Note: the PDK is modified. The flow below ran on ASAP7 with modified .lib files, in which the cells' delays, pin capacitances and power were randomly rescaled. The results are therefore not those of the original ASAP7. The other PDK files (.lef, .gds, wire RC) are unchanged.

[config.mk]
export PLATFORM = asap7
export DESIGN_NAME = stopwatch_input_conditioner_flat
export DESIGN_NICKNAME = d
export VERILOG_FILES = /design/src/rtl/stopwatch_input_conditioner_pkg.sv /design/src/rtl/stopwatch_input_conditioner_if.sv /design/src/rtl/stopwatch_input_conditioner_debounce_channel.sv /design/src/rtl/stopwatch_input_conditioner.sv /design/src/flat_wrapper.sv
export SDC_FILE = /design/constraint.sdc
export NUM_CORES = 1
export LEC_CHECK = 0
export ABC_AREA = 1
export BC_NLDM_LIB_FILES = /design/modified/asap7sc7p5t_AO_RVT_FF_nldm_211120.lib /design/modified/asap7sc7p5t_INVBUF_RVT_FF_nldm_220122.lib /design/modified/asap7sc7p5t_OA_RVT_FF_nldm_211120.lib /design/modified/asap7sc7p5t_SIMPLE_RVT_FF_nldm_211120.lib /design/modified/asap7sc7p5t_SEQ_RVT_FF_nldm_220123.lib
export BUFFER_PORTS_ARGS = -buffer_cell BUFx4_ASAP7_75t_R
export CELL_PAD_IN_SITES_DETAIL_PLACEMENT = 0
export CELL_PAD_IN_SITES_GLOBAL_PLACEMENT = 1
export CORE_MARGIN = 1
export CORE_UTILIZATION = 30
export CORNER = BC
export DETAILED_ROUTE_END_ITERATION = 8
export HOLD_SLACK_MARGIN = 12.0
export PLACE_DENSITY = 0.62
export SYNTH_ARGS = -nofsm -noshare
export SYNTH_HDL_FRONTEND = slang
export SYNTH_SLANG_ARGS = --single-unit
export TNS_END_PERCENT = 100
[constraint.sdc]
# times in ps, capacitances in fF
create_clock -name clk -period 440 [get_ports clk]
set_input_delay 22 -clock clk [delete_from_list [all_inputs] [get_ports clk]]
set_output_delay 22 -clock clk [all_outputs]
set_load 1 [all_outputs]
[src/rtl/stopwatch_input_conditioner_pkg.sv]
// Shared stopwatch constants: board clock, default debounce window and the
// encoding of the per-input debounce state machine.
package stopwatch_input_conditioner_pkg;

    localparam int CLK_HZ                  = 100_000_000;
    localparam int DEBOUNCE_MS             = 10;
    // 10 ms worth of board clock cycles (1_000_000 at 100 MHz).
    localparam int DEBOUNCE_CYCLES_DEFAULT = (CLK_HZ / 1000) * DEBOUNCE_MS;
    localparam int SYNC_STAGES_DEFAULT     = 2;

    // Debounce FSM encoding. Bit 1 equals the accepted level in the STABLE
    // states and the level being left in the PEND states.
    typedef logic [1:0] db_state_t;
    localparam db_state_t DB_STABLE_LOW  = 2'b00;
    localparam db_state_t DB_PEND_HIGH   = 2'b01;
    localparam db_state_t DB_STABLE_HIGH = 2'b11;
    localparam db_state_t DB_PEND_LOW    = 2'b10;

endpackage

[src/rtl/stopwatch_input_conditioner_if.sv]
// Board-control bundle: raw pin levels in, conditioned strobes/levels out.
interface stopwatch_input_conditioner_if;

    logic pause_raw;
    logic select_raw;
    logic adjust_raw;
    logic pause_pulse;
    logic paused;
    logic select;
    logic adjust;

    // Board / testbench side: drives raw pins, observes conditioned outputs.
    modport master (
        output pause_raw, select_raw, adjust_raw,
        input  pause_pulse, paused, select, adjust
    );

    // Conditioner side.
    modport slave (
        input  pause_raw, select_raw, adjust_raw,
        output pause_pulse, paused, select, adjust
    );

endinterface

[src/rtl/stopwatch_input_conditioner_debounce_channel.sv]
// One input channel: N-stage synchronizer, four-state debounce FSM with a
// saturating-free counter, registered debounced level and rising-edge pulse.
module debounce_channel
    import stopwatch_input_conditioner_pkg::*;
#(
    parameter int DEBOUNCE_CYCLES = DEBOUNCE_CYCLES_DEFAULT,
    parameter int SYNC_STAGES     = SYNC_STAGES_DEFAULT
) (
    input  logic clk,
    input  logic rst,
    input  logic i_raw,
    output logic o_level,
    output logic o_pulse,
    output logic o_rise
);

    localparam int CNT_W = $clog2(DEBOUNCE_CYCLES + 1);
    // The sample that moves STABLE->PEND is the first differing cycle, so the
    // flip happens when the counter is about to reach DEBOUNCE_CYCLES-1.
    localparam logic [CNT_W-1:0] CNT_LAST =
        CNT_W'((DEBOUNCE_CYCLES >= 2) ? (DEBOUNCE_CYCLES - 2) : 0);
    localparam bit SINGLE_CYCLE = (DEBOUNCE_CYCLES == 1);

    logic [SYNC_STAGES-1:0] r_sync;
    db_state_t              r_state;
    logic [CNT_W-1:0]       r_cnt;
    logic                   r_level;
    logic                   r_pulse;

    logic                   w_sync;
    db_state_t              w_state_nxt;
    logic [CNT_W-1:0]       w_cnt_nxt;
    logic                   w_level_nxt;
    logic                   w_rise;

    assign w_sync = r_sync[SYNC_STAGES-1];

    // Metastability synchronizer: shift the raw pin through SYNC_STAGES flops.
    always_ff @(posedge clk or posedge rst) begin
        if (rst) begin
            r_sync <= {SYNC_STAGES{1'b0}};
        end else begin
            r_sync <= {r_sync[SYNC_STAGES-2:0], i_raw};
        end
    end

    // Debounce next-state: any bounce back to the stable level restarts the count.
    always_comb begin
        w_state_nxt = r_state;
        w_cnt_nxt   = {CNT_W{1'b0}};
        w_level_nxt = r_level;
        w_rise      = 1'b0;
        case (r_state)
            DB_STABLE_LOW: begin
                if (w_sync && SINGLE_CYCLE) begin
                    w_state_nxt = DB_STABLE_HIGH;
                    w_level_nxt = 1'b1;
                    w_rise      = 1'b1;
                end else if (w_sync) begin
                    w_state_nxt = DB_PEND_HIGH;
                end else begin
                    w_state_nxt = DB_STABLE_LOW;
                end
            end
            DB_PEND_HIGH: begin
                if (!w_sync) begin
                    w_state_nxt = DB_STABLE_LOW;
                end else if (r_cnt == CNT_LAST) begin
                    w_state_nxt = DB_STABLE_HIGH;
                    w_level_nxt = 1'b1;
                    w_rise      = 1'b1;
                end else begin
                    w_cnt_nxt   = r_cnt + {{(CNT_W-1){1'b0}}, 1'b1};
                end
            end
            DB_STABLE_HIGH: begin
                if (!w_sync && SINGLE_CYCLE) begin
                    w_state_nxt = DB_STABLE_LOW;
                    w_level_nxt = 1'b0;
                end else if (!w_sync) begin
                    w_state_nxt = DB_PEND_LOW;
                end else begin
                    w_state_nxt = DB_STABLE_HIGH;
                end
            end
            DB_PEND_LOW: begin
                if (w_sync) begin
                    w_state_nxt = DB_STABLE_HIGH;
                end else if (r_cnt == CNT_LAST) begin
                    w_state_nxt = DB_STABLE_LOW;
                    w_level_nxt = 1'b0;
                end else begin
                    w_cnt_nxt   = r_cnt + {{(CNT_W-1){1'b0}}, 1'b1};
                end
            end
            default: begin
                w_state_nxt = DB_STABLE_LOW;
                w_level_nxt = 1'b0;
            end
        endcase
    end

    // FSM, counter, debounced level and one-cycle rise pulse registers.
    always_ff @(posedge clk or posedge rst) begin
        if (rst) begin
            r_state <= DB_STABLE_LOW;
            r_cnt   <= {CNT_W{1'b0}};
            r_level <= 1'b0;
            r_pulse <= 1'b0;
        end else begin
            r_state <= w_state_nxt;
            r_cnt   <= w_cnt_nxt;
            r_level <= w_level_nxt;
            r_pulse <= w_rise;
        end
    end

    assign o_level = r_level;
    assign o_pulse = r_pulse;
    // Same-cycle strobe of the edge that registers o_pulse, for state that must
    // update on that very edge.
    assign o_rise  = w_rise;

endmodule

[src/rtl/stopwatch_input_conditioner.sv]
// Stopwatch input front end: three independent debounce channels plus the
// pause toggle register.
module stopwatch_input_conditioner
    import stopwatch_input_conditioner_pkg::*;
#(
    parameter int DEBOUNCE_CYCLES = DEBOUNCE_CYCLES_DEFAULT,
    parameter int SYNC_STAGES     = SYNC_STAGES_DEFAULT
) (
    input  logic                         clk,
    input  logic                         rst,
    stopwatch_input_conditioner_if.slave bus
);

    logic w_pause_level;
    logic w_pause_rise;
    logic w_sel_pulse;
    logic w_sel_rise;
    logic w_adj_pulse;
    logic w_adj_rise;
    logic w_unused_edges;
    logic r_paused;

    debounce_channel #(.DEBOUNCE_CYCLES(DEBOUNCE_CYCLES), .SYNC_STAGES(SYNC_STAGES)) u_pause (
        .clk     (clk),
        .rst     (rst),
        .i_raw   (bus.pause_raw),
        .o_level (w_pause_level),
        .o_pulse (bus.pause_pulse),
        .o_rise  (w_pause_rise)
    );

    debounce_channel #(.DEBOUNCE_CYCLES(DEBOUNCE_CYCLES), .SYNC_STAGES(SYNC_STAGES)) u_select (
        .clk     (clk),
        .rst     (rst),
        .i_raw   (bus.select_raw),
        .o_level (bus.select),
        .o_pulse (w_sel_pulse),
        .o_rise  (w_sel_rise)
    );

    debounce_channel #(.DEBOUNCE_CYCLES(DEBOUNCE_CYCLES), .SYNC_STAGES(SYNC_STAGES)) u_adjust (
        .clk     (clk),
        .rst     (rst),
        .i_raw   (bus.adjust_raw),
        .o_level (bus.adjust),
        .o_pulse (w_adj_pulse),
        .o_rise  (w_adj_rise)
    );

    // Select/adjust are consumed as levels only; their edge outputs are dropped.
    assign w_unused_edges = ^{w_pause_level, w_sel_pulse, w_sel_rise, w_adj_pulse, w_adj_rise};

    // Pause toggle: flips on the same edge that registers pause_pulse high.
    always_ff @(posedge clk or posedge rst) begin
        if (rst) begin
            r_paused <= 1'b0;
        end else if (w_pause_rise) begin
            r_paused <= ~r_paused;
        end else begin
            r_paused <= r_paused;
        end
    end

    assign bus.paused = r_paused;

endmodule

[src/flat_wrapper.sv]
// flat-port wrapper written by rule: the top's interface ports become plain ports
module stopwatch_input_conditioner_flat import stopwatch_input_conditioner_pkg::*;
#(
    parameter int DEBOUNCE_CYCLES = DEBOUNCE_CYCLES_DEFAULT,
    parameter int SYNC_STAGES     = SYNC_STAGES_DEFAULT
)
  (clk, rst, bus_pause_raw, bus_select_raw, bus_adjust_raw, bus_pause_pulse, bus_paused, bus_select, bus_adjust);
  stopwatch_input_conditioner_if bus_i ();
  input  logic clk;
  input  logic rst;
  input wire logic [$bits(bus_i.pause_raw)-1:0] bus_pause_raw;
  input wire logic [$bits(bus_i.select_raw)-1:0] bus_select_raw;
  input wire logic [$bits(bus_i.adjust_raw)-1:0] bus_adjust_raw;
  output wire logic [$bits(bus_i.pause_pulse)-1:0] bus_pause_pulse;
  output wire logic [$bits(bus_i.paused)-1:0] bus_paused;
  output wire logic [$bits(bus_i.select)-1:0] bus_select;
  output wire logic [$bits(bus_i.adjust)-1:0] bus_adjust;
  assign bus_i.pause_raw = bus_pause_raw;
  assign bus_i.select_raw = bus_select_raw;
  assign bus_i.adjust_raw = bus_adjust_raw;
  assign bus_pause_pulse = bus_i.pause_pulse;
  assign bus_paused = bus_i.paused;
  assign bus_select = bus_i.select;
  assign bus_adjust = bus_i.adjust;
  stopwatch_input_conditioner #(.DEBOUNCE_CYCLES(DEBOUNCE_CYCLES), .SYNC_STAGES(SYNC_STAGES)) u_core (.clk(clk), .rst(rst), .bus(bus_i));
endmodule
[asap7_excerpts/config.mk]
# From asap7/config.mk (excerpt)
# The design's config.mk overrides what is set with ?=.
export DONT_USE_CELLS          = *x1p*_ASAP7* *xp*_ASAP7*
export DONT_USE_CELLS          += SDF* ICG*
export PLACE_DENSITY ?= 0.60
export MIN_ROUTING_LAYER       ?= M2
export MIN_CLK_ROUTING_LAYER   ?= M4
export MAX_ROUTING_LAYER       ?= M7
[asap7_excerpts/tech.lef]
# From asap7/lef/asap7_tech_1x_201209.lef (excerpt)
LAYER M2
  TYPE ROUTING ;
  DIRECTION HORIZONTAL ;
  WIDTH 0.018 ;
  PITCH 0.045 0.036 ;
END M2
LAYER M3
  TYPE ROUTING ;
  DIRECTION VERTICAL ;
  PITCH 0.036 ;
  WIDTH 0.018 ;
END M3
LAYER M4
  TYPE ROUTING ;
  DIRECTION HORIZONTAL ;
  PITCH 0.048 ;
  WIDTH 0.024 ;
END M4
LAYER M5
  TYPE ROUTING ;
  DIRECTION VERTICAL ;
  PITCH 0.048 ;
  WIDTH 0.024 ;
END M5
LAYER M6
  TYPE ROUTING ;
  DIRECTION HORIZONTAL ;
  PITCH 0.064 ;
  WIDTH 0.032 ;
END M6
LAYER M7
  TYPE ROUTING ;
  DIRECTION VERTICAL ;
  PITCH 0.064 ;
  WIDTH 0.032 ;
  TYPE ROUTING ;
  DIRECTION VERTICAL ;
END M7
# From asap7/lef/asap7sc7p5t_28_R_1x_220121a.lef (excerpt)
SITE asap7sc7p5t
  CLASS CORE ;
  SIZE 0.054 BY 0.270 ;
END asap7sc7p5t
[asap7_excerpts/setRC.tcl]
# From asap7/setRC.tcl (excerpt)
# kohm/um and fF/um, for estimates until the routed wires are extracted.
set_layer_rc -layer M2 -resistance 4.62311E-02 -capacitance 1.84542E-01
set_layer_rc -layer M3 -resistance 3.63251E-02 -capacitance 1.53955E-01
set_layer_rc -layer M4 -resistance 2.03083E-02 -capacitance 1.89434E-01
set_layer_rc -layer M5 -resistance 1.93005E-02 -capacitance 1.71593E-01
set_layer_rc -layer M6 -resistance 1.18619E-02 -capacitance 1.76146E-01
set_layer_rc -layer M7 -resistance 1.25311E-02 -capacitance 1.47030E-01
set_wire_rc -signal -resistance 3.23151E-02 -capacitance 1.73323E-01
set_wire_rc -clock -resistance 5.13971E-02 -capacitance 1.44549E-01
[asap7_excerpts/modified/cells.lib]
/* modified .lib: these are not the original PDK's values */
/* An excerpt, not the whole library; the values are the modified ones that the flow read. Cells:
   for some kinds of gate, the type with the most instances after synthesis of the first run. It
   also covers part of the worst setup path after layout of the first run. Delay tables are given
   for some arcs of that path, cut to the rows and columns near its slews and loads. The other
   tables are samples, cut to their first index points. Units and nominal conditions, the same in
   each file, are given once. Everything else is left out. */
/* /design/modified/asap7sc7p5t_AO_RVT_FF_nldm_211120.lib (modified) */
library (asap7sc7p5t_AO_RVT_FF_nldm_211120) {
  delay_model : table_lookup;
  capacitive_load_unit (1,ff);
  leakage_power_unit : "1pW";
  time_unit : "1ps";
  voltage_unit : "1V";
  nom_voltage : 0.77;
  lu_table_template (delay_template_7x7_x1) {
    variable_1 : input_net_transition;
    variable_2 : total_output_net_capacitance;
  }
  cell (AO21x1_ASAP7_75t_R) {
    area : 0.08748;
    leakage_power () {
      value : 46.7486;
    }
    pin (Y) {
      direction : output;
      function : "(A1 * A2) + (B)";
    }
    pin (A1) {
      direction : input;
      capacitance : 0.638608;
    }
    pin (A2) {
      direction : input;
      capacitance : 0.653198;
    }
    pin (B) {
      direction : input;
      capacitance : 0.653497;
    }
  }
  cell (AOI21x1_ASAP7_75t_R) {
    area : 0.11664;
    pin (Y) {
      direction : output;
      function : "(!A1 * !B) + (!A2 * !B)";
      timing () {
        related_pin : "A1";
        timing_sense : negative_unate;
        timing_type : combinational;
        cell_rise (delay_template_7x7_x1) {
          index_1 ("10, 20");
          index_2 ("5.76, 11.52, 23.04");
          values ( \
            "22.8209, 38.5344, 69.7626", \
            "25.2997, 41.0879, 72.3142" \
          );
        }
      }
    }
    pin (A1) {
      direction : input;
      capacitance : 1.27698;
    }
    pin (A2) {
      direction : input;
      capacitance : 1.12246;
    }
    pin (B) {
      direction : input;
      capacitance : 1.27887;
    }
  }
}
/* /design/modified/asap7sc7p5t_INVBUF_RVT_FF_nldm_220122.lib (modified) */
library (asap7sc7p5t_INVBUF_RVT_FF_nldm_211120) {
  lu_table_template (delay_template_7x7_x1) {
    variable_1 : input_net_transition;
    variable_2 : total_output_net_capacitance;
  }
  power_lut_template (power_template_7x7_x1) {
    variable_1 : input_transition_time;
    variable_2 : total_output_net_capacitance;
  }
  cell (BUFx6f_ASAP7_75t_R) {
    area : 0.1458;
    leakage_power () {
      value : 180.042;
    }
    pin (Y) {
      direction : output;
      function : "A";
      timing () {
        related_pin : "A";
        timing_sense : positive_unate;
        timing_type : combinational;
        cell_rise (delay_template_7x7_x1) {
          index_1 ("5, 10, 20");
          index_2 ("2.88, 5.76");
          values ( \
            "10.5088, 12.1056", \
            "11.9899, 13.5786", \
            "14.373, 15.9801" \
          );
        }
      }
    }
    pin (A) {
      direction : input;
      capacitance : 1.5198;
    }
  }
  cell (INVx1_ASAP7_75t_R) {
    area : 0.04374;
    leakage_power () {
      value : 16.9604;
    }
    pin (Y) {
      direction : output;
      function : "!A";
      timing () {
        related_pin : "A";
        timing_sense : negative_unate;
        timing_type : combinational;
        cell_rise (delay_template_7x7_x1) {
          index_1 ("5, 10");
          index_2 ("0.72, 1.44, 2.88");
          values ( \
            "6.12619, 8.45559, 13.0169", \
            "7.86955, 10.4392, 14.98" \
          );
        }
      }
      internal_power () {
        related_pin : "A";
        rise_power (power_template_7x7_x1) {
          index_1 ("5, 10, 20");
          index_2 ("0.72, 1.44, 2.88");
          values ( \
            "0.124891, 0.128626, 0.131691", \
            "0.120249, 0.122497, 0.124772", \
            "0.12187, 0.122749, 0.123482" \
          );
        }
      }
    }
    pin (A) {
      direction : input;
      capacitance : 0.854645;
    }
  }
}
/* /design/modified/asap7sc7p5t_OA_RVT_FF_nldm_211120.lib (modified) */
library (asap7sc7p5t_OA_RVT_FF_nldm_211120) {
  lu_table_template (delay_template_7x7_x1) {
    variable_1 : input_net_transition;
    variable_2 : total_output_net_capacitance;
  }
  cell (OAI21x1_ASAP7_75t_R) {
    area : 0.11664;
    leakage_power () {
      value : 35.7141;
    }
    pin (Y) {
      direction : output;
      function : "(!A1 * !A2) + (!B)";
      timing () {
        related_pin : "A1";
        timing_sense : negative_unate;
        timing_type : combinational;
        cell_rise (delay_template_7x7_x1) {
          index_1 ("5, 10");
          index_2 ("0.72, 1.44, 2.88");
          values ( \
            "6.25176, 7.82283, 10.8625", \
            "7.48621, 9.03263, 12.0816" \
          );
        }
      }
    }
    pin (A1) {
      direction : input;
      capacitance : 1.15247;
    }
    pin (A2) {
      direction : input;
      capacitance : 1.0034;
    }
    pin (B) {
      direction : input;
      capacitance : 1.28237;
    }
  }
}
/* /design/modified/asap7sc7p5t_SIMPLE_RVT_FF_nldm_211120.lib (modified) */
library (asap7sc7p5t_SIMPLE_RVT_FF_nldm_250407) {
  lu_table_template (delay_template_7x7) {
    variable_1 : input_net_transition;
    variable_2 : total_output_net_capacitance;
  }
  power_lut_template (power_template_7x7) {
    variable_1 : input_transition_time;
    variable_2 : total_output_net_capacitance;
  }
  cell (AND2x2_ASAP7_75t_R) {
    area : 0.08748;
    pin (Y) {
      direction : output;
      function : "(A * B)";
      timing () {
        related_pin : "A";
        timing_sense : positive_unate;
        timing_type : combinational;
        cell_fall (delay_template_7x7) {
          index_1 ("5, 10, 20");
          index_2 ("2.88, 5.76, 11.52");
          values ( \
            "14.1474, 17.3306, 23.1238", \
            "15.5593, 18.7463, 24.546", \
            "18.3207, 21.5111, 27.3223" \
          );
        }
      }
    }
    pin (A) {
      direction : input;
      capacitance : 0.769117;
    }
    pin (B) {
      direction : input;
      capacitance : 0.784735;
    }
  }
  cell (AND3x1_ASAP7_75t_R) {
    area : 0.08748;
    cell_leakage_power : 38.6894;
    leakage_power () {
      value : 38.6894;
    }
    pin (Y) {
      direction : output;
      function : "(A * B * C)";
      timing () {
        related_pin : "A";
        timing_sense : positive_unate;
        timing_type : combinational;
        cell_fall (delay_template_7x7) {
          index_1 ("20, 40");
          index_2 ("0.72, 1.44");
          values ( \
            "11.8497, 13.4979", \
            "14.5564, 16.2697" \
          );
        }
      }
      internal_power () {
        related_pin : "C";
        rise_power (power_template_7x7) {
          index_1 ("5, 10, 20");
          index_2 ("0.72, 1.44, 2.88");
          values ( \
            "0.228139, 0.234334, 0.24181", \
            "0.221412, 0.22754, 0.23504", \
            "0.21517, 0.21918, 0.22586" \
          );
        }
      }
    }
    pin (A) {
      direction : input;
      capacitance : 0.888518;
    }
    pin (B) {
      direction : input;
      capacitance : 0.832928;
    }
    pin (C) {
      direction : input;
      capacitance : 0.877767;
    }
  }
  cell (AND3x2_ASAP7_75t_R) {
    area : 0.10206;
    pin (Y) {
      direction : output;
      function : "(A * B * C)";
      timing () {
        related_pin : "A";
        timing_sense : positive_unate;
        timing_type : combinational;
        cell_rise (delay_template_7x7) {
          index_1 ("80, 160, 320");
          index_2 ("1.44, 2.88, 5.76");
          values ( \
            "28.5818, 31.0489, 35.1161", \
            "35.6029, 38.2204, 42.3922", \
            "45.2372, 48.1335, 52.5804" \
          );
        }
      }
    }
    pin (A) {
      direction : input;
      capacitance : 0.889611;
    }
    pin (B) {
      direction : input;
      capacitance : 0.832776;
    }
    pin (C) {
      direction : input;
      capacitance : 0.877904;
    }
  }
  cell (MAJx2_ASAP7_75t_R) {
    area : 0.13122;
    cell_leakage_power : 64.8677;
    leakage_power () {
      value : 64.8677;
    }
    pin (Y) {
      direction : output;
      function : "(A * B) + (A * C) + (B * C)";
      timing () {
        related_pin : "A";
        timing_sense : positive_unate;
        timing_type : combinational;
        cell_rise (delay_template_7x7) {
          index_1 ("5, 10, 20");
          index_2 ("1.44, 2.88");
          values ( \
            "15.4061, 17.7897", \
            "16.7451, 19.125", \
            "19.3938, 21.7666" \
          );
        }
      }
    }
    pin (A) {
      direction : input;
      capacitance : 0.726098;
    }
    pin (B) {
      direction : input;
      capacitance : 1.37577;
    }
    pin (C) {
      direction : input;
      capacitance : 1.18477;
    }
  }
  cell (NAND2x1_ASAP7_75t_R) {
    area : 0.08748;
    cell_leakage_power : 27.7487;
    leakage_power () {
      value : 27.7487;
    }
    pin (Y) {
      direction : output;
      function : "(!A) + (!B)";
      timing () {
        related_pin : "A";
        timing_sense : negative_unate;
        timing_type : combinational;
        cell_rise (delay_template_7x7) {
          index_1 ("5, 10");
          index_2 ("0.72, 1.44");
          values ( \
            "8.37534, 10.5378", \
            "10.1455, 12.3209" \
          );
        }
      }
    }
    pin (A) {
      direction : input;
      capacitance : 1.3703;
    }
    pin (B) {
      direction : input;
      capacitance : 1.3723;
    }
  }
  cell (NOR2x1_ASAP7_75t_R) {
    area : 0.08748;
    cell_leakage_power : 38.0745;
    leakage_power () {
      value : 38.0745;
    }
    pin (Y) {
      direction : output;
      function : "(!A * !B)";
      timing () {
        related_pin : "A";
        timing_sense : negative_unate;
        timing_type : combinational;
        cell_fall (delay_template_7x7) {
          index_1 ("10, 20, 40, 80");
          index_2 ("2.88, 5.76");
          values ( \
            "14.0154, 20.9331", \
            "17.2216, 24.1817", \
            "22.2835, 30.5669", \
            "29.0672, 39.9349" \
          );
        }
      }
    }
    pin (A) {
      direction : input;
      capacitance : 1.48164;
    }
    pin (B) {
      direction : input;
      capacitance : 1.5017;
    }
  }
  cell (OR2x2_ASAP7_75t_R) {
    area : 0.08748;
    cell_leakage_power : 70.4873;
    leakage_power () {
      value : 70.4873;
    }
    pin (Y) {
      direction : output;
      function : "(A) + (B)";
      timing () {
        related_pin : "A";
        timing_sense : positive_unate;
        timing_type : combinational;
        cell_rise (delay_template_7x7) {
          index_1 ("5, 10, 20");
          index_2 ("1.44, 2.88, 5.76");
          values ( \
            "17.1404, 19.9668, 24.9493", \
            "19.0133, 21.8323, 26.8241", \
            "22.5431, 25.362, 30.3406" \
          );
        }
      }
    }
    pin (A) {
      direction : input;
      capacitance : 0.706166;
    }
    pin (B) {
      direction : input;
      capacitance : 0.703612;
    }
  }
  cell (TIEHIx1_ASAP7_75t_R) {
    area : 0.04374;
    cell_leakage_power : 0.510259;
    leakage_power () {
      value : 0.510259;
    }
    pin (H) {
      direction : output;
      function : "1";
    }
  }
  cell (XOR2x2_ASAP7_75t_R) {
    area : 0.16038;
    cell_leakage_power : 64.6652;
    leakage_power () {
      value : 64.6652;
    }
    pin (Y) {
      direction : output;
      function : "(A * !B) + (!A * B)";
      timing () {
        related_pin : "A";
        timing_sense : non_unate;
        timing_type : combinational;
        cell_rise (delay_template_7x7) {
          index_1 ("5, 10, 20");
          index_2 ("1.44, 2.88, 5.76");
          values ( \
            "29.1039, 32.3611, 37.9059", \
            "30.9526, 34.2151, 39.7587", \
            "34.1678, 37.433, 42.9801" \
          );
        }
      }
    }
    pin (A) {
      direction : input;
      capacitance : 0.995826;
    }
    pin (B) {
      direction : input;
      capacitance : 1.08174;
    }
  }
}
/* /design/modified/asap7sc7p5t_SEQ_RVT_FF_nldm_220123.lib (modified) */
library (asap7sc7p5t_SEQ_RVT_FF_nldm_220123) {
  lu_table_template (delay_template_7x7) {
    variable_1 : input_net_transition;
    variable_2 : total_output_net_capacitance;
  }
  power_lut_template (passive_power_template_7x1) {
    variable_1 : input_transition_time;
  }
  cell (DFFASRHQNx1_ASAP7_75t_R) {
    area : 0.37908;
    leakage_power () {
      value : 80.0818;
    }
    pin (QN) {
      direction : output;
      function : "IQN";
      timing () {
        related_pin : "CLK";
        timing_sense : non_unate;
        timing_type : rising_edge;
        cell_rise (delay_template_7x7) {
          index_1 ("10, 20");
          index_2 ("1.44, 2.88, 5.76, 11.52");
          values ( \
            "33.1808, 37.7884, 45.4324, 58.4674", \
            "35.3203, 39.9275, 47.5739, 60.604" \
          );
        }
      }
    }
    pin (CLK) {
      direction : input;
      capacitance : 0.483026;
      internal_power () {
        when : "(!D * !RESETN * !SETN * !QN)";
        rise_power (passive_power_template_7x1) {
          index_1 ("5, 10, 20");
          values ( \
            "0.16725, 0.16483, 0.162486" \
          );
        }
      }
    }
    pin (D) {
      direction : input;
      capacitance : 0.598492;
    }
    pin (RESETN) {
      direction : input;
      capacitance : 0.770793;
    }
    pin (SETN) {
      direction : input;
      capacitance : 1.11788;
    }
    ff (IQN,IQNN) {
      clear : "!SETN";
      clocked_on : "CLK";
      next_state : "!D";
      preset : "!RESETN";
    }
  }
}
Results with the modified .lib:
Word level (Yosys, flattened, before mapping). Cells that the tools add are included.

Equality and inequality tests: 26. Bitwise gates (word level): 1. Mux-type cells: 46. Add/subtract/negate cells: 3. Reduce and logical (&&, ||, !) cells: 10.

Operators with widths (count): $mux 20 (9); $pmux 20 s2 (3); $add 20x1->20 const B (3); $eq 20x20->1 const B (3); $mux 2 (12); $pmux 2 s4 (3); $ne 3x3->1 const B (6); $mux 1 (17); $ne 2x2->1 const B (8); $eq 2x2->1 const B (6); $reduce_and 5->1 (2); $eq 2x1->1 const B (3); $logic_not 2->1 (3); $reduce_and 2->1 (3); $pmux 1 s2 (2); $reduce_bool 2->1 (2); $not 1->1 (1).

Word-level logic and storage cells: 99. Input bits: 5. Output and inout port bits: 4. Register bits after elaboration: 76.

Longest topological paths before layout. Gate-level depths: netlist of the first run.

Depth after elaboration: 4. Gate-level depth with buffers: 8. Mapped depth without buffers: 7.

By module. Synthesis of the first run repeated with hierarchy kept, for this count alone.

Cell total of the unflattened synthesis: 444. Area, all modules: 63.656 um^2.

Modules (own cells, without submodules): debounce_channel at u_core.u_select (sequential area each 9.856 um^2, cells each 155, area each 21.666 um^2, times used 1); debounce_channel at u_core.u_adjust (sequential area each 9.856 um^2, cells each 142, area each 20.660 um^2, times used 1); debounce_channel at u_core.u_pause (sequential area each 9.856 um^2, cells each 142, area each 20.645 um^2, times used 1); stopwatch_input_conditioner (sequential area each 0.379 um^2, cells each 5, area each 0.685 um^2, times used 1).

Worst setup path before layout of the first run. No wires, ideal clock.

Path kind: register to register. Start point: register u_core.u_adjust.r_cnt[0]. End point: register u_core.u_adjust.r_cnt[11]. Path buffers: 1. Required time: 428.6 ps. Arrival time: 168.1 ps. Path slack: 260.5 ps. Library setup time: 11.4 ps. Stages on the path, launching flop included: 8. Period minus slack after synthesis: 179.5 ps. Cell sequence: DFFASRHQNx1 > NOR2x2 > AND2x4 > AND2x2 > BUFx6f > NAND2x1 > XOR2x2 > AND2x4.

Longest elaborated chain between the ends: 4. Elaborated cells on any way between the ends: 6. Classes of those cells: add/sub: 1; eq/ne: 1; mux: 4.

Ends and longest elaborated chain: start, declared (line stopwatch_input_conditioner_debounce_channel.sv:26) `logic [CNT_W-1:0] r_cnt;`; start signal, assigned (line stopwatch_input_conditioner_debounce_channel.sv:107) `r_cnt <= {CNT_W{1'b0}};`; start signal, assigned (line stopwatch_input_conditioner_debounce_channel.sv:112) `r_cnt <= w_cnt_nxt;`; $add 20x1->20 / $eq 20x20->1 (equally long branches); $mux 20 * (line stopwatch_input_conditioner_debounce_channel.sv:68, stopwatch_input_conditioner_debounce_channel.sv:89); $mux 20 (on tied branches) (line stopwatch_input_conditioner_debounce_channel.sv:87, stopwatch_input_conditioner_debounce_channel.sv:66); $pmux 20 s2 * (line stopwatch_input_conditioner_debounce_channel.sv:53) `case (r_state)`; named net u_core.u_adjust.w_cnt_nxt[11] (line stopwatch_input_conditioner_debounce_channel.sv:32) `logic [CNT_W-1:0] w_cnt_nxt;`.

The timed path passes the listed nets; every way through them passes the cells marked *. A chain may end at the register's enable or synchronous reset.

Final worst setup path of the first run.
Start point: register u_core.u_select.r_cnt[16]. End point: register u_core.u_select.r_cnt[6].

Longest elaborated chain between the ends: 4. Elaborated cells on any way between the ends: 5. Classes of those cells: eq/ne: 1; mux: 4.

Ends and longest elaborated chain (line): start, declared (stopwatch_input_conditioner_debounce_channel.sv:26); start signal, assigned (stopwatch_input_conditioner_debounce_channel.sv:107); start signal, assigned (stopwatch_input_conditioner_debounce_channel.sv:112); $eq 20x20->1 * (stopwatch_input_conditioner_debounce_channel.sv:68, stopwatch_input_conditioner_debounce_channel.sv:89); $mux 20 * (stopwatch_input_conditioner_debounce_channel.sv:68, stopwatch_input_conditioner_debounce_channel.sv:89); $mux 20 (on tied branches) (stopwatch_input_conditioner_debounce_channel.sv:87, stopwatch_input_conditioner_debounce_channel.sv:66); $pmux 20 s2 * (stopwatch_input_conditioner_debounce_channel.sv:53); named net u_core.u_select.w_cnt_nxt[6] (stopwatch_input_conditioner_debounce_channel.sv:32).

Marks and branches as above.

The excerpt's cells in the synthesized netlist of the first run.
Cells by type: INVx1 (count 84, total area 3.674 um^2); DFFASRHQNx1 (count 76, total area 28.810 um^2); AND3x1 (count 48, total area 4.199 um^2); AND2x2 (count 46, total area 4.024 um^2); NAND2x1 (count 39, total area 3.412 um^2); NOR2x1 (count 38, total area 3.324 um^2); OAI21x1 (count 25, total area 2.916 um^2); AO21x1 (count 24, total area 2.100 um^2); AND3x2 (count 16, total area 1.633 um^2); XOR2x2 (count 5, total area 0.802 um^2); AOI21x1 (count 5, total area 0.583 um^2); BUFx6f (count 4, total area 0.583 um^2); MAJx2 (count 2, total area 0.262 um^2); OR2x2 (count 2, total area 0.175 um^2); TIEHIx1 (count 1, total area 0.044 um^2); types not in the excerpt (8) (count 43, total area 5.132 um^2); all cells (count 458, total area 61.673 um^2).

Cell delays on the worst setup path of the routed design of the first run. Extracted parasitics: loads include the wires, and delays are computed at the effective capacitance, not at the whole load.

Path kind: register to register. Clock arrival at the launching flip-flop: 45.7 ps.

Arc by arc: DFFASRHQNx1 (pins CLK to QN, transitions rise to rise, wire delay to the input 0.0 ps, slew at the input 17.3 ps, output load 4.59 fF, cell delay 43.6 ps, output arrival 89.2 ps); NOR2x1 (pins A to Y, transitions rise to fall, wire delay to the input 0.7 ps, slew at the input 31.0 ps, output load 3.22 fF, cell delay 20.7 ps, output arrival 110.7 ps); AND3x1 (pins A to Y, transitions fall to fall, wire delay to the input 0.4 ps, slew at the input 25.5 ps, output load 1.29 fF, cell delay 13.8 ps, output arrival 124.9 ps); AND2x2 (pins A to Y, transitions fall to fall, wire delay to the input 0.3 ps, slew at the input 7.9 ps, output load 5.52 fF, cell delay 17.6 ps, output arrival 142.7 ps); AOI21x1 (pins A1 to Y, transitions fall to rise, wire delay to the input 0.3 ps, slew at the input 14.8 ps, output load 21.16 fF, cell delay 65.0 ps, output arrival 208.0 ps); AND3x2 (pins A to Y, transitions rise to rise, wire delay to the input 2.5 ps, slew at the input 140.8 ps, output load 0.75 fF, cell delay 32.7 ps, output arrival 243.2 ps).

Arrival time: 243.3 ps. Required time: 474.2 ps. Path slack: 231.0 ps.

Results with the modified .lib:
==> results of run 1 <==
## metrics by stage
stage	hold slack [ps]	util (%)	power [mW]
global route	12.1	35.2	0.340
detailed placement	27.3	34.0	0.165
global placement	27.3	33.9	0.163
CTS	12.3	35.2	0.329
floorplan	14.1	-	0.158
finish	14.9	35.2	0.323
## routing by layer
metal	global-route usage [%]	vias to the layer above
M1	-	1576
M2	11.7	2186
M3	9.31	96
M4	1.99	12
M5	1.00	0
M6	0	0
M7	0	-
## cells in the mapped netlist
cell type	count
AND2x2	46
AND2x4	5
AND3x1	48
AND3x2	16
AND4x1	17
AO21x1	24
AOI21x1	5
BUFx2	2
BUFx6f	4
DFFASRHQNx1	76
INVx1	84
INVx4	1
MAJx2	2
NAND2x1	39
NAND3x1	6
NOR2x1	38
NOR2x2	3
NOR3x1	2
OA21x2	7
OAI21x1	25
OR2x2	2
TIEHIx1	1
XOR2x2	5
## power breakdown
group / switching [mW] / internal [mW] / total (mW)
Clock: 0.0915 / 0.0680 / 0.159
Sequential: 0.0130 / 0.0834 / 0.0964
Combinational: 0.0502 / 0.0168 / 0.0670
## worst max-delay path: cells and delay by family (launching register included)
family | cells | cell delay [ps]
simple gates | 4 | 85
compound gates | 1 | 65
flops | 1 | 44
## area by class of cell
cell class,count,area share (%)
sequential,76,40.8
tie,76,4.71
timing repair buffer,19,2.41
tap,104,4.29
clock buffer,13,2.11
clock inverter,3,0.248
multi-input combinational,290,40.1
inverter,85,5.35
## path summary, 6_finish.rpt
path / startpoint / end / slack [ps] / cells after the start
setup / recovery: u_core.u_select.r_cnt[16] / u_core.u_select.r_cnt[6] / 231 / 5
hold / removal: bus_adjust_raw / u_core.u_adjust.r_sync[0] / 15 / 4
setup reg to reg: u_core.u_select.r_cnt[16] / u_core.u_select.r_cnt[6] / 231 / 5
hold reg to reg: u_core.u_adjust.r_sync[0] / u_core.u_adjust.r_sync[1] / 27 / 1
max in group asynchronous: rst / u_core.u_pause.r_cnt[1] / 311 / 3
min in group asynchronous: rst / u_core.u_select.r_cnt[4] / 33 / 2
## state kept, by name, summed over array words and instances, names as in the netlist
register and flops:
u_core.u_select.o_level 1, u_core.u_pause.r_sync 2, u_core.u_pause.r_state 2, u_core.u_select.r_sync 2, u_core.u_select.r_state 2, u_core.u_adjust.r_sync 2
u_core.u_pause.o_pulse 1, u_core.u_adjust.r_state 2, u_core.u_pause.r_cnt 20, u_core.u_adjust.r_cnt 20, u_core.u_select.r_cnt 20, u_core.u_adjust.o_level 1
u_core.bus.paused 1
## cells by family (layout without fill, tap and decap cells)
kind of cell / Yosys count / after routing / synth area share [%]
flip-flops: 76 / 76 / 46.7
AND/OR/NAND/NOR: 222 / 222 / 34.0
AO/OA/AOI/OAI: 61 / 61 / 10.2
adder cells (fa/ha/maj): 2 / 2 / 0.426
other: 1 / 76 / 0.0709
buffers and inverters: 91 / 120 / 7.28
XOR/XNOR: 5 / 5 / 1.30
==> reports/qor.txt, run 1 <==
Status: completed
Fill cells: 1004
Vias per cell: 5.81
Yosys warning count: 1
Depth of the CTS H-tree: 3
Worst skew pair latency: 46 ps
Minimum clock period: 209 ps
Highest routed layer: M5
Largest net degree at the start of global routing: 54
Slew @ Worst Pin: 205 ps
First-pass DRT Iterations: 2
Cell area after synthesis: 61.7 sq um
Deepest clock path buffer count: 2
WL final: 991 um
M3 routed WL: 473 um
Final antenna-violating net count: 0
Max-slew violation count: 0
Power Dens Cells: 4570 nW/um^2
CP arrival: 243 ps
M4 wire length: 53 um
Row cnt: 52
Setup CP Type: reg2reg
Post-synthesis sequential area ratio: 46.7%
Count of nets after finishing: 562
First-pass GRT wire length: 1.72 mm
Clock root buffer: BUFx4
Total number of vias: 3870
Max-Cap Viols: 0
Area grow syn2layout: 14.5%
Clk sink count: 76
Syn Inst Count: 458
Clk slew on worst S/H paths: 17 ps
Die span in x: 16.3 um
RSZ-0062 raised after global routing: false
Leak: 16.9 nW
CP Cell Sequence: NOR2x1 -> AND3x1 -> AND2x2 -> AOI21x1 -> AND3x2
Worst setup margin: 231 ps
Post-CTS resize count: 0
DP Area: 68.3 sq um
F_max: 4780 MHz
Commonest non-fill, non-tap cells in the layout: INVx1 (83), DFFASRHQNx1 (76), TIEHIx1 (76), AND3x1 (48), AND2x2 (46)
Placed Instances: 641
Starting density of the core: 30.7%
Vias in the first global route: 3683
Slowest CP cell: AOI21x1
Area leader, netlist: DFFASRHQNx1
Startpoint types: flop
Layout cell share with drive strength beyond 1: 21.9%
Rel. slew slack: 36.1%
RD Place Congestion: 0.539
#FFs+latches synth: 76
Number of CTS-inserted buffers: 9
Critical Path RT: 474 ps
Non-filler cells, final: 666
Initial drt markers: 58
Grt ovf: 0
Maximum VDD drop: 1.97 mV
Die height: 16.3 um
Setup crit end kind: flop
Detailed Place HPWL: 711 um
Synth area leaders: DFFASRHQNx1 (47%), AND3x1 (6.8%), AND2x2 (6.5%)
Fin area: 70.6 sq um
Setup Slack @ Placement: 234 ps
Post-CTS setup buffers: 0
Sequential Area: 28.8 sq um
Final Hold Viols: 0
Drt wl/cell: 1.49 um
Worst Hold Class: in2reg
Period utilization: 47.5%
Core Footprint: 201 sq um
Post-synth top area share: 46.7%
Worst-path maximum fanout: 18
Finish-stage setup viols: 0
Port buffer count: 8
Worst path max stage delay: 65 ps
Wire length on M2: 452 um
Setup TNS: 0 ps
Area of the die: 267 sq um
Area of the multi-input gates: 28.3 sq um
DRC violations left: 0
Ant. Diodes: 0
Yosys cell types: 23
Commonest non-fill, non-tap cell in the layout: INVx1
Global-route usage over all layers: 4.90%
Syn Area/Cell: 0.135 sq um
I/O pins: 9
CTS tree: built
Hold-fix buffers, CTS: 9
Clock Skews: 3.10 ps
Note: power is estimated with default switching activity, not from simulation.
==> inputs of run 2 (changes only) <==
Clock period 440 ps to 210 ps, I/O delays scaled along.
Results with the modified .lib:
==> reports/qor.txt, run 2 (synthesis gave the netlist of run 1 again) <==
Row cnt: 52 (unchanged)
Sequential Area: 28.8 sq um (unchanged)
Fill cells: 1009 (+0.50%)
Layout cell share with drive strength beyond 1: 23.0% (+1.1 points)
Largest regs: u_core.u_adjust.r_cnt x20, u_core.u_pause.r_cnt x20, u_core.u_select.r_cnt x20
Placed Instances: 645 (+0.62%)
Ant. Diodes: 0 (unchanged)
Period utilization: 92.0% (+44 points)
F_max: 5180 MHz (+8.2%)
Initial drt markers: 85 (+47%)
Clock Skews: 3.74 ps (+0.638 ps)
RD Place Congestion: 0.528 (-2.1%)
Commonest non-fill, non-tap cell in the layout: INVx1
Commonest non-fill, non-tap cells in the layout: INVx1 (83), DFFASRHQNx1 (76), TIEHIx1 (76), AND3x1 (48), AND2x2 (46)
CP arrival: 227 ps (-17 ps)
Count of nets after finishing: 571 (+1.6%)
Slowest CP cell: DFFASRHQNx1
Leak: 17.6 nW (+3.8%)
M3 routed WL: 476 um (+0.63%)
Worst path max stage delay: 49 ps (-16 ps)
WL final: 990 um (-0.10%)
First-pass GRT wire length: 1.71 mm (-0.58%)
Die span in x: 16.3 um (unchanged)
Vias per cell: 5.76 (-0.80%)
R2R cell count: 6 (+1)
Power Dens Cells: 10200 nW/um^2 (+120%)
Area of the die: 267 sq um (unchanged)
Largest net degree at the start of global routing: 35 (-35%)
Hold Path Cell Cnt: 5 (+1)
Number of CTS-inserted buffers: 9 (unchanged)
Clk slew on worst S/H paths: 19 ps (about the same)
Clk sink count: 76 (unchanged)
Port buffer count: 8 (unchanged)
Vias in the first global route: 3728 (+1.2%)
Setup CP Type: reg2reg
Die height: 16.3 um (unchanged)
Maximum VDD drop: 3.46 mV (+76%)
Clock root buffer: BUFx4
Critical Path RT: 243 ps (-231 ps)
Grt ovf: 0 (unchanged)
Setup TNS: 0 ps (unchanged)
Startpoint types: flop
Worst-path maximum fanout: 11 (-7)
Wire length on M2: 454 um (+0.44%)
Non-filler cells, final: 674 (+1.2%)
Core Footprint: 201 sq um (unchanged)
Worst Hold Class: in2reg
Reg2reg setup slack: 17 ps (-214 ps)
CP Cell Sequence: NOR2x2 -> AND2x4 -> AND2x2 -> NAND2x1 -> OR2x2 -> AND3x2
Drt wl/cell: 1.47 um (-1.3%)
Area of the multi-input gates: 28.3 sq um (unchanged)
M4 wire length: 42 um (-21%)
Status: completed
Final Total Pwr: 0.731 mW (+130%)
Final Hold Viols: 0 (unchanged)
Hold_ws: 13.6 ps (-1.39 ps)
I/O pins: 9 (unchanged)
Worst skew pair latency: 46 ps (about the same)
Slew @ Worst Pin: 111 ps (-94.1 ps)
Deepest clock path buffer count: 2 (unchanged)
Area grow syn2layout: 16.2%
Setup crit end kind: flop
First-pass DRT Iterations: 4 (+2)
RSZ-0062 raised after global routing: false
DRC violations left: 0 (unchanged)
Detailed Place HPWL: 735 um (+3.4%)
Max-Cap Viols: 0 (unchanged)
Finish-stage setup viols: 0 (unchanged)
Post-CTS setup buffers: 0 (unchanged)
Max-slew violation count: 0 (unchanged)
CTS tree: built
Global-route usage over all layers: 4.89% (-0.011 points)
Minimum clock period: 193 ps (-15.9 ps)
Total number of vias: 3885 (+0.39%)
Depth of the CTS H-tree: 3 (unchanged)
Starting density of the core: 30.7% (unchanged)
Final antenna-violating net count: 0 (unchanged)
Rel. slew slack: 65.5% (+29 points)
## run 2: final timing paths
| check | start | endpoint |
|---|---|---|
| hold / removal | bus_pause_raw | u_core.u_pause.r_sync[0] |
| setup reg to reg | u_core.u_adjust.r_cnt[0] | u_core.u_adjust.r_cnt[9] |
| max in group asynchronous | rst | u_core.u_adjust.r_cnt[7] |
| setup / recovery | u_core.u_adjust.r_cnt[0] | u_core.u_adjust.r_cnt[9] |
| min in group asynchronous | rst | u_core.u_select.r_cnt[1] |
| hold reg to reg | u_core.u_adjust.r_sync[0] | u_core.u_adjust.r_sync[1] |
## run 2: final cells by class
class	instances	area share (%)
multi-input combinational	290	39.5
tie	76	4.64
tap	104	4.23
timing repair buffer	28	3.38
sequential	76	40.2
clock buffer	15	2.79
inverter	85	5.27
## run 2: report_power, final
group / internal, mW / switching, mW
clock network: 0.192 / 0.191
registers: 0.175 / 0.0271
logic: 0.0392 / 0.106
total: 0.406 / 0.325
## run 2: routing by layer
| layer | GRT usage [%] | vias up | part of all wire, % |
|---|---|---|---|
| M7 | 0 | - | 0 |
| M6 | 0 | 0 | 0 |
| M5 | 1.35 | 0 | 1.7 |
| M4 | 1.53 | 14 | 4.2 |
| M3 | 9.28 | 83 | 48 |
| M2 | 11.8 | 2195 | 46 |
| M1 | - | 1593 | - |
## run 2: critical path, delay by kind of cell (launching register included)
family / cells / cell delay (ps)
simple gates: 6 / 129
flops: 1 / 49
## run 2: what timing repair did
item,in CTS,in global routing
hold endpoints to repair,28,0
hold buffers,14,0
gates resized for setup,0,0
## run 2: metrics by stage
| stage | setup slack, ps | util, % | cell area [sq um] |
|---|---|---|---|
| 6_report | 16.9 | 35.7 | 71.7 |
| 5_1_grt | 12.2 | 35.7 | 71.7 |
| 4_1_cts | 18.6 | 35.7 | 71.7 |
| 3_5_place_dp | 21.9 | 34.2 | 68.7 |
| 3_3_place_gp | 24.6 | 34.2 | 68.7 |
| 2_1_floorplan | 30.5 | - | 65.0 |
==> inputs of run 3 (changes only) <==
--- a/config.mk
+++ b/config.mk
@@ -17,3 +17,3 @@
 export HOLD_SLACK_MARGIN = 12.0
-export PLACE_DENSITY = 0.62
+export PLACE_DENSITY = 0.64
 export SYNTH_ARGS = -nofsm -noshare
==> constraint.sdc (replaced) <==
# times in ps, capacitances in fF
create_clock -name clk -period 170 [get_ports clk]
set_input_delay 17 -clock clk [delete_from_list [all_inputs] [get_ports clk]]
set_output_delay 17 -clock clk [all_outputs]
set_load 1 [all_outputs]
Results with the modified .lib:
==> reports/qor.txt, run 3 (synthesis gave the netlist of run 1 again) <==
Maximum VDD drop: 4.40 mV (+27%)
Final antenna-violating net count: 0 (unchanged)
Detailed Place HPWL: 737 um (+0.27%)
Rel. slew slack: 64.8% (-0.63 points)
Starting density of the core: 30.7% (unchanged)
Commonest non-fill, non-tap cell in the layout: INVx1
Leak: 20.3 nW (+16%)
RSZ-0062 raised after global routing: true
Global-route usage over all layers: 4.98% (+0.090 points)
DP Area: 71.1 sq um (+3.6%)
Area of the die: 267 sq um (unchanged)
Power Dens Cells: 12000 nW/um^2 (+18%)
Setup crit end kind: flop
Die span in x: 16.3 um (unchanged)
Number of CTS-inserted buffers: 9 (unchanged)
First-pass DRT Iterations: 2 (-2)
Worst-path maximum fanout: 7 (-4)
Ant. Diodes: 0 (unchanged)
M3 routed WL: 519 um (+9.0%)
Largest net degree at the start of global routing: 77 (+120%)
Fin area: 74.8 sq um (+4.3%)
Slew @ Worst Pin: 113 ps (+2.03 ps)
Status: completed
Reg2reg setup slack: 1 ps (-16 ps)
Non-filler cells, final: 706 (+4.7%)
Pint: 0.478 mW (+18%)
Clock Skews: 3.12 ps (-0.624 ps)
Sw frac: 46.9% (+2.4 points)
Grt ovf: 0 (unchanged)
Commonest non-fill, non-tap cells in the layout: INVx1 (80), DFFASRHQNx1 (76), TIEHIx1 (76), AND3x1 (46), AND2x2 (45)
Final Hold Viols: 0 (unchanged)
Minimum clock period: 169 ps (-24.2 ps)
Depth of the CTS H-tree: 3 (unchanged)
Wire length on M2: 454 um (unchanged)
Placed Instances: 669 (+3.7%)
Vias in the first global route: 3940 (+5.7%)
DRC violations left: 0 (unchanged)
Startpoint types: flop
Finish-stage setup viols: 0 (unchanged)
Deepest clock path buffer count: 2 (unchanged)
Worst Hold Class: in2async
Core Footprint: 201 sq um (unchanged)
Area grow syn2layout: 21.2%
Vias per cell: 5.82 (+1.0%)
Initial drt markers: 125 (+47%)
CTS tree: built
Clk slew on worst S/H paths: 17 ps (about the same)
Clock root buffer: BUFx4
Critical Path RT: 205 ps (-38 ps)
Count of nets after finishing: 602 (+5.4%)
Setup CP Type: reg2reg
Reg-to-reg startpoint: u_core.u_pause.r_cnt[5]
Drt wl/cell: 1.47 um (+0.19%)
M4 wire length: 43 um (+2.4%)
Total number of vias: 4112 (+5.8%)
Part of the power in registers: 26.9% (-0.7 points)
Comb pwr share: 24.1% (+4.2 points)
Max-Cap Viols: 0 (unchanged)
Clock share of power: 49.0% (-3.5 points)
Largest regs: u_core.u_adjust.r_cnt x20, u_core.u_pause.r_cnt x20, u_core.u_select.r_cnt x20
Max-slew violation count: 0 (unchanged)
WL final: 1.04 mm (+4.9%)
Row cnt: 52 (unchanged)
First-pass GRT wire length: 1.74 mm (+2.1%)
CP arrival: 204 ps (-23 ps)
Switch Pwr: 0.421 mW (+30%)
CP Launch Point: u_core.u_pause.r_cnt[5]
Die height: 16.3 um (unchanged)
Layout cell share with drive strength beyond 1: 28.4% (+5.4 points)
Clk sink count: 76 (unchanged)
Period utilization: 99.4% (+7.4 points)
RD Place Congestion: 0.564 (+6.9%)
I/O pins: 9 (unchanged)
F_max: 5920 MHz (+14%)
Worst skew pair latency: 46 ps (about the same)
Port buffer count: 8 (unchanged)
Fill cells: 1005 (-0.40%)
-- run 3: cell count changes in the layout (fill, tap and decap cells not counted), sizes merged --
| cell | change |
|---|---|
| BUF | +28 |
| INV | +4 |
-- run 3: area by class of cell --
type	count	area (sq um)	share of cell area [%]
clock inverters	4	0.248	0.332
clock buffers	12	1.56	2.09
multi-input cells	290	28.6	38.3
repair buffers	59	5.32	7.12
tie cells	76	3.32	4.45
well taps	104	3.03	4.06
flip-flops and latches	76	28.8	38.5
inverters	85	3.82	5.11
-- run 3: critical path, cell delays in order, from the launching register on --
cell,delay [ps]
DFFASRHQNx1,38
NOR2x1,21
AND2x2,20
AND2x4,16
AND2x2,18
XOR2x2,30
AND2x2,12
-- run 3: per-layer routing --
metal / vias to the layer above / GRT usage (%) / share of wire (%)
M7: - / 0 / 0
M6: 0 / 0 / 0
M5: 0 / 1.54 / 2.0
M4: 18 / 1.38 / 4.1
M3: 98 / 9.96 / 50
M2: 2340 / 11.4 / 44
M1: 1656 / - / -
-- run 3: power by group through the flow --
stage	combinational, mW	sequential [mW]	clock (mW)
after global placement	0.200	0.248	0
after floorplan	0.155	0.253	0
final	0.216	0.242	0.441
after detailed placement	0.201	0.248	0
after global routing	0.228	0.243	0.474
after CTS	0.208	0.242	0.451
-- run 3: repair_timing --
| action | in CTS | in global routing |
|---|---|---|
| endpoints found under the setup margin | 0 | 19 |
| endpoints found under the hold margin | 42 | 0 |
| gates resized for setup | 0 | 6 |
| setup buffers | 0 | 8 |
| hold buffers | 13 | 0 |
-- run 3: final timing paths --
check                      cells past startpoint                   endpoint
setup / recovery                               6   u_core.u_pause.r_cnt[13]
hold / removal                                 4  u_core.u_adjust.r_cnt[12]
setup reg to reg                               6   u_core.u_pause.r_cnt[13]
hold reg to reg                                1  u_core.u_select.r_sync[1]
max in group asynchronous                      4   u_core.u_pause.r_cnt[11]
min in group clk                               5  u_core.u_adjust.r_sync[0]
-- run 3: per-stage QoR --
stage | setup TNS [ps] | hold WS (ps) | util [%] | worst slack (ps) | total power, mW
3_3_place_gp | 0 | 24.2 | 35.4 | 4.43 | 0.448
2_1_floorplan | -55.5 | 9.12 | - | -4.50 | 0.408
5_1_grt | -10.6 | 12.6 | 37.2 | -3.42 | 0.945
4_1_cts | 0 | 15.0 | 36.8 | 1.05 | 0.902
3_5_place_dp | 0 | 24.3 | 35.4 | 3.97 | 0.449
6_report | 0 | 11.1 | 37.2 | 1.09 | 0.899
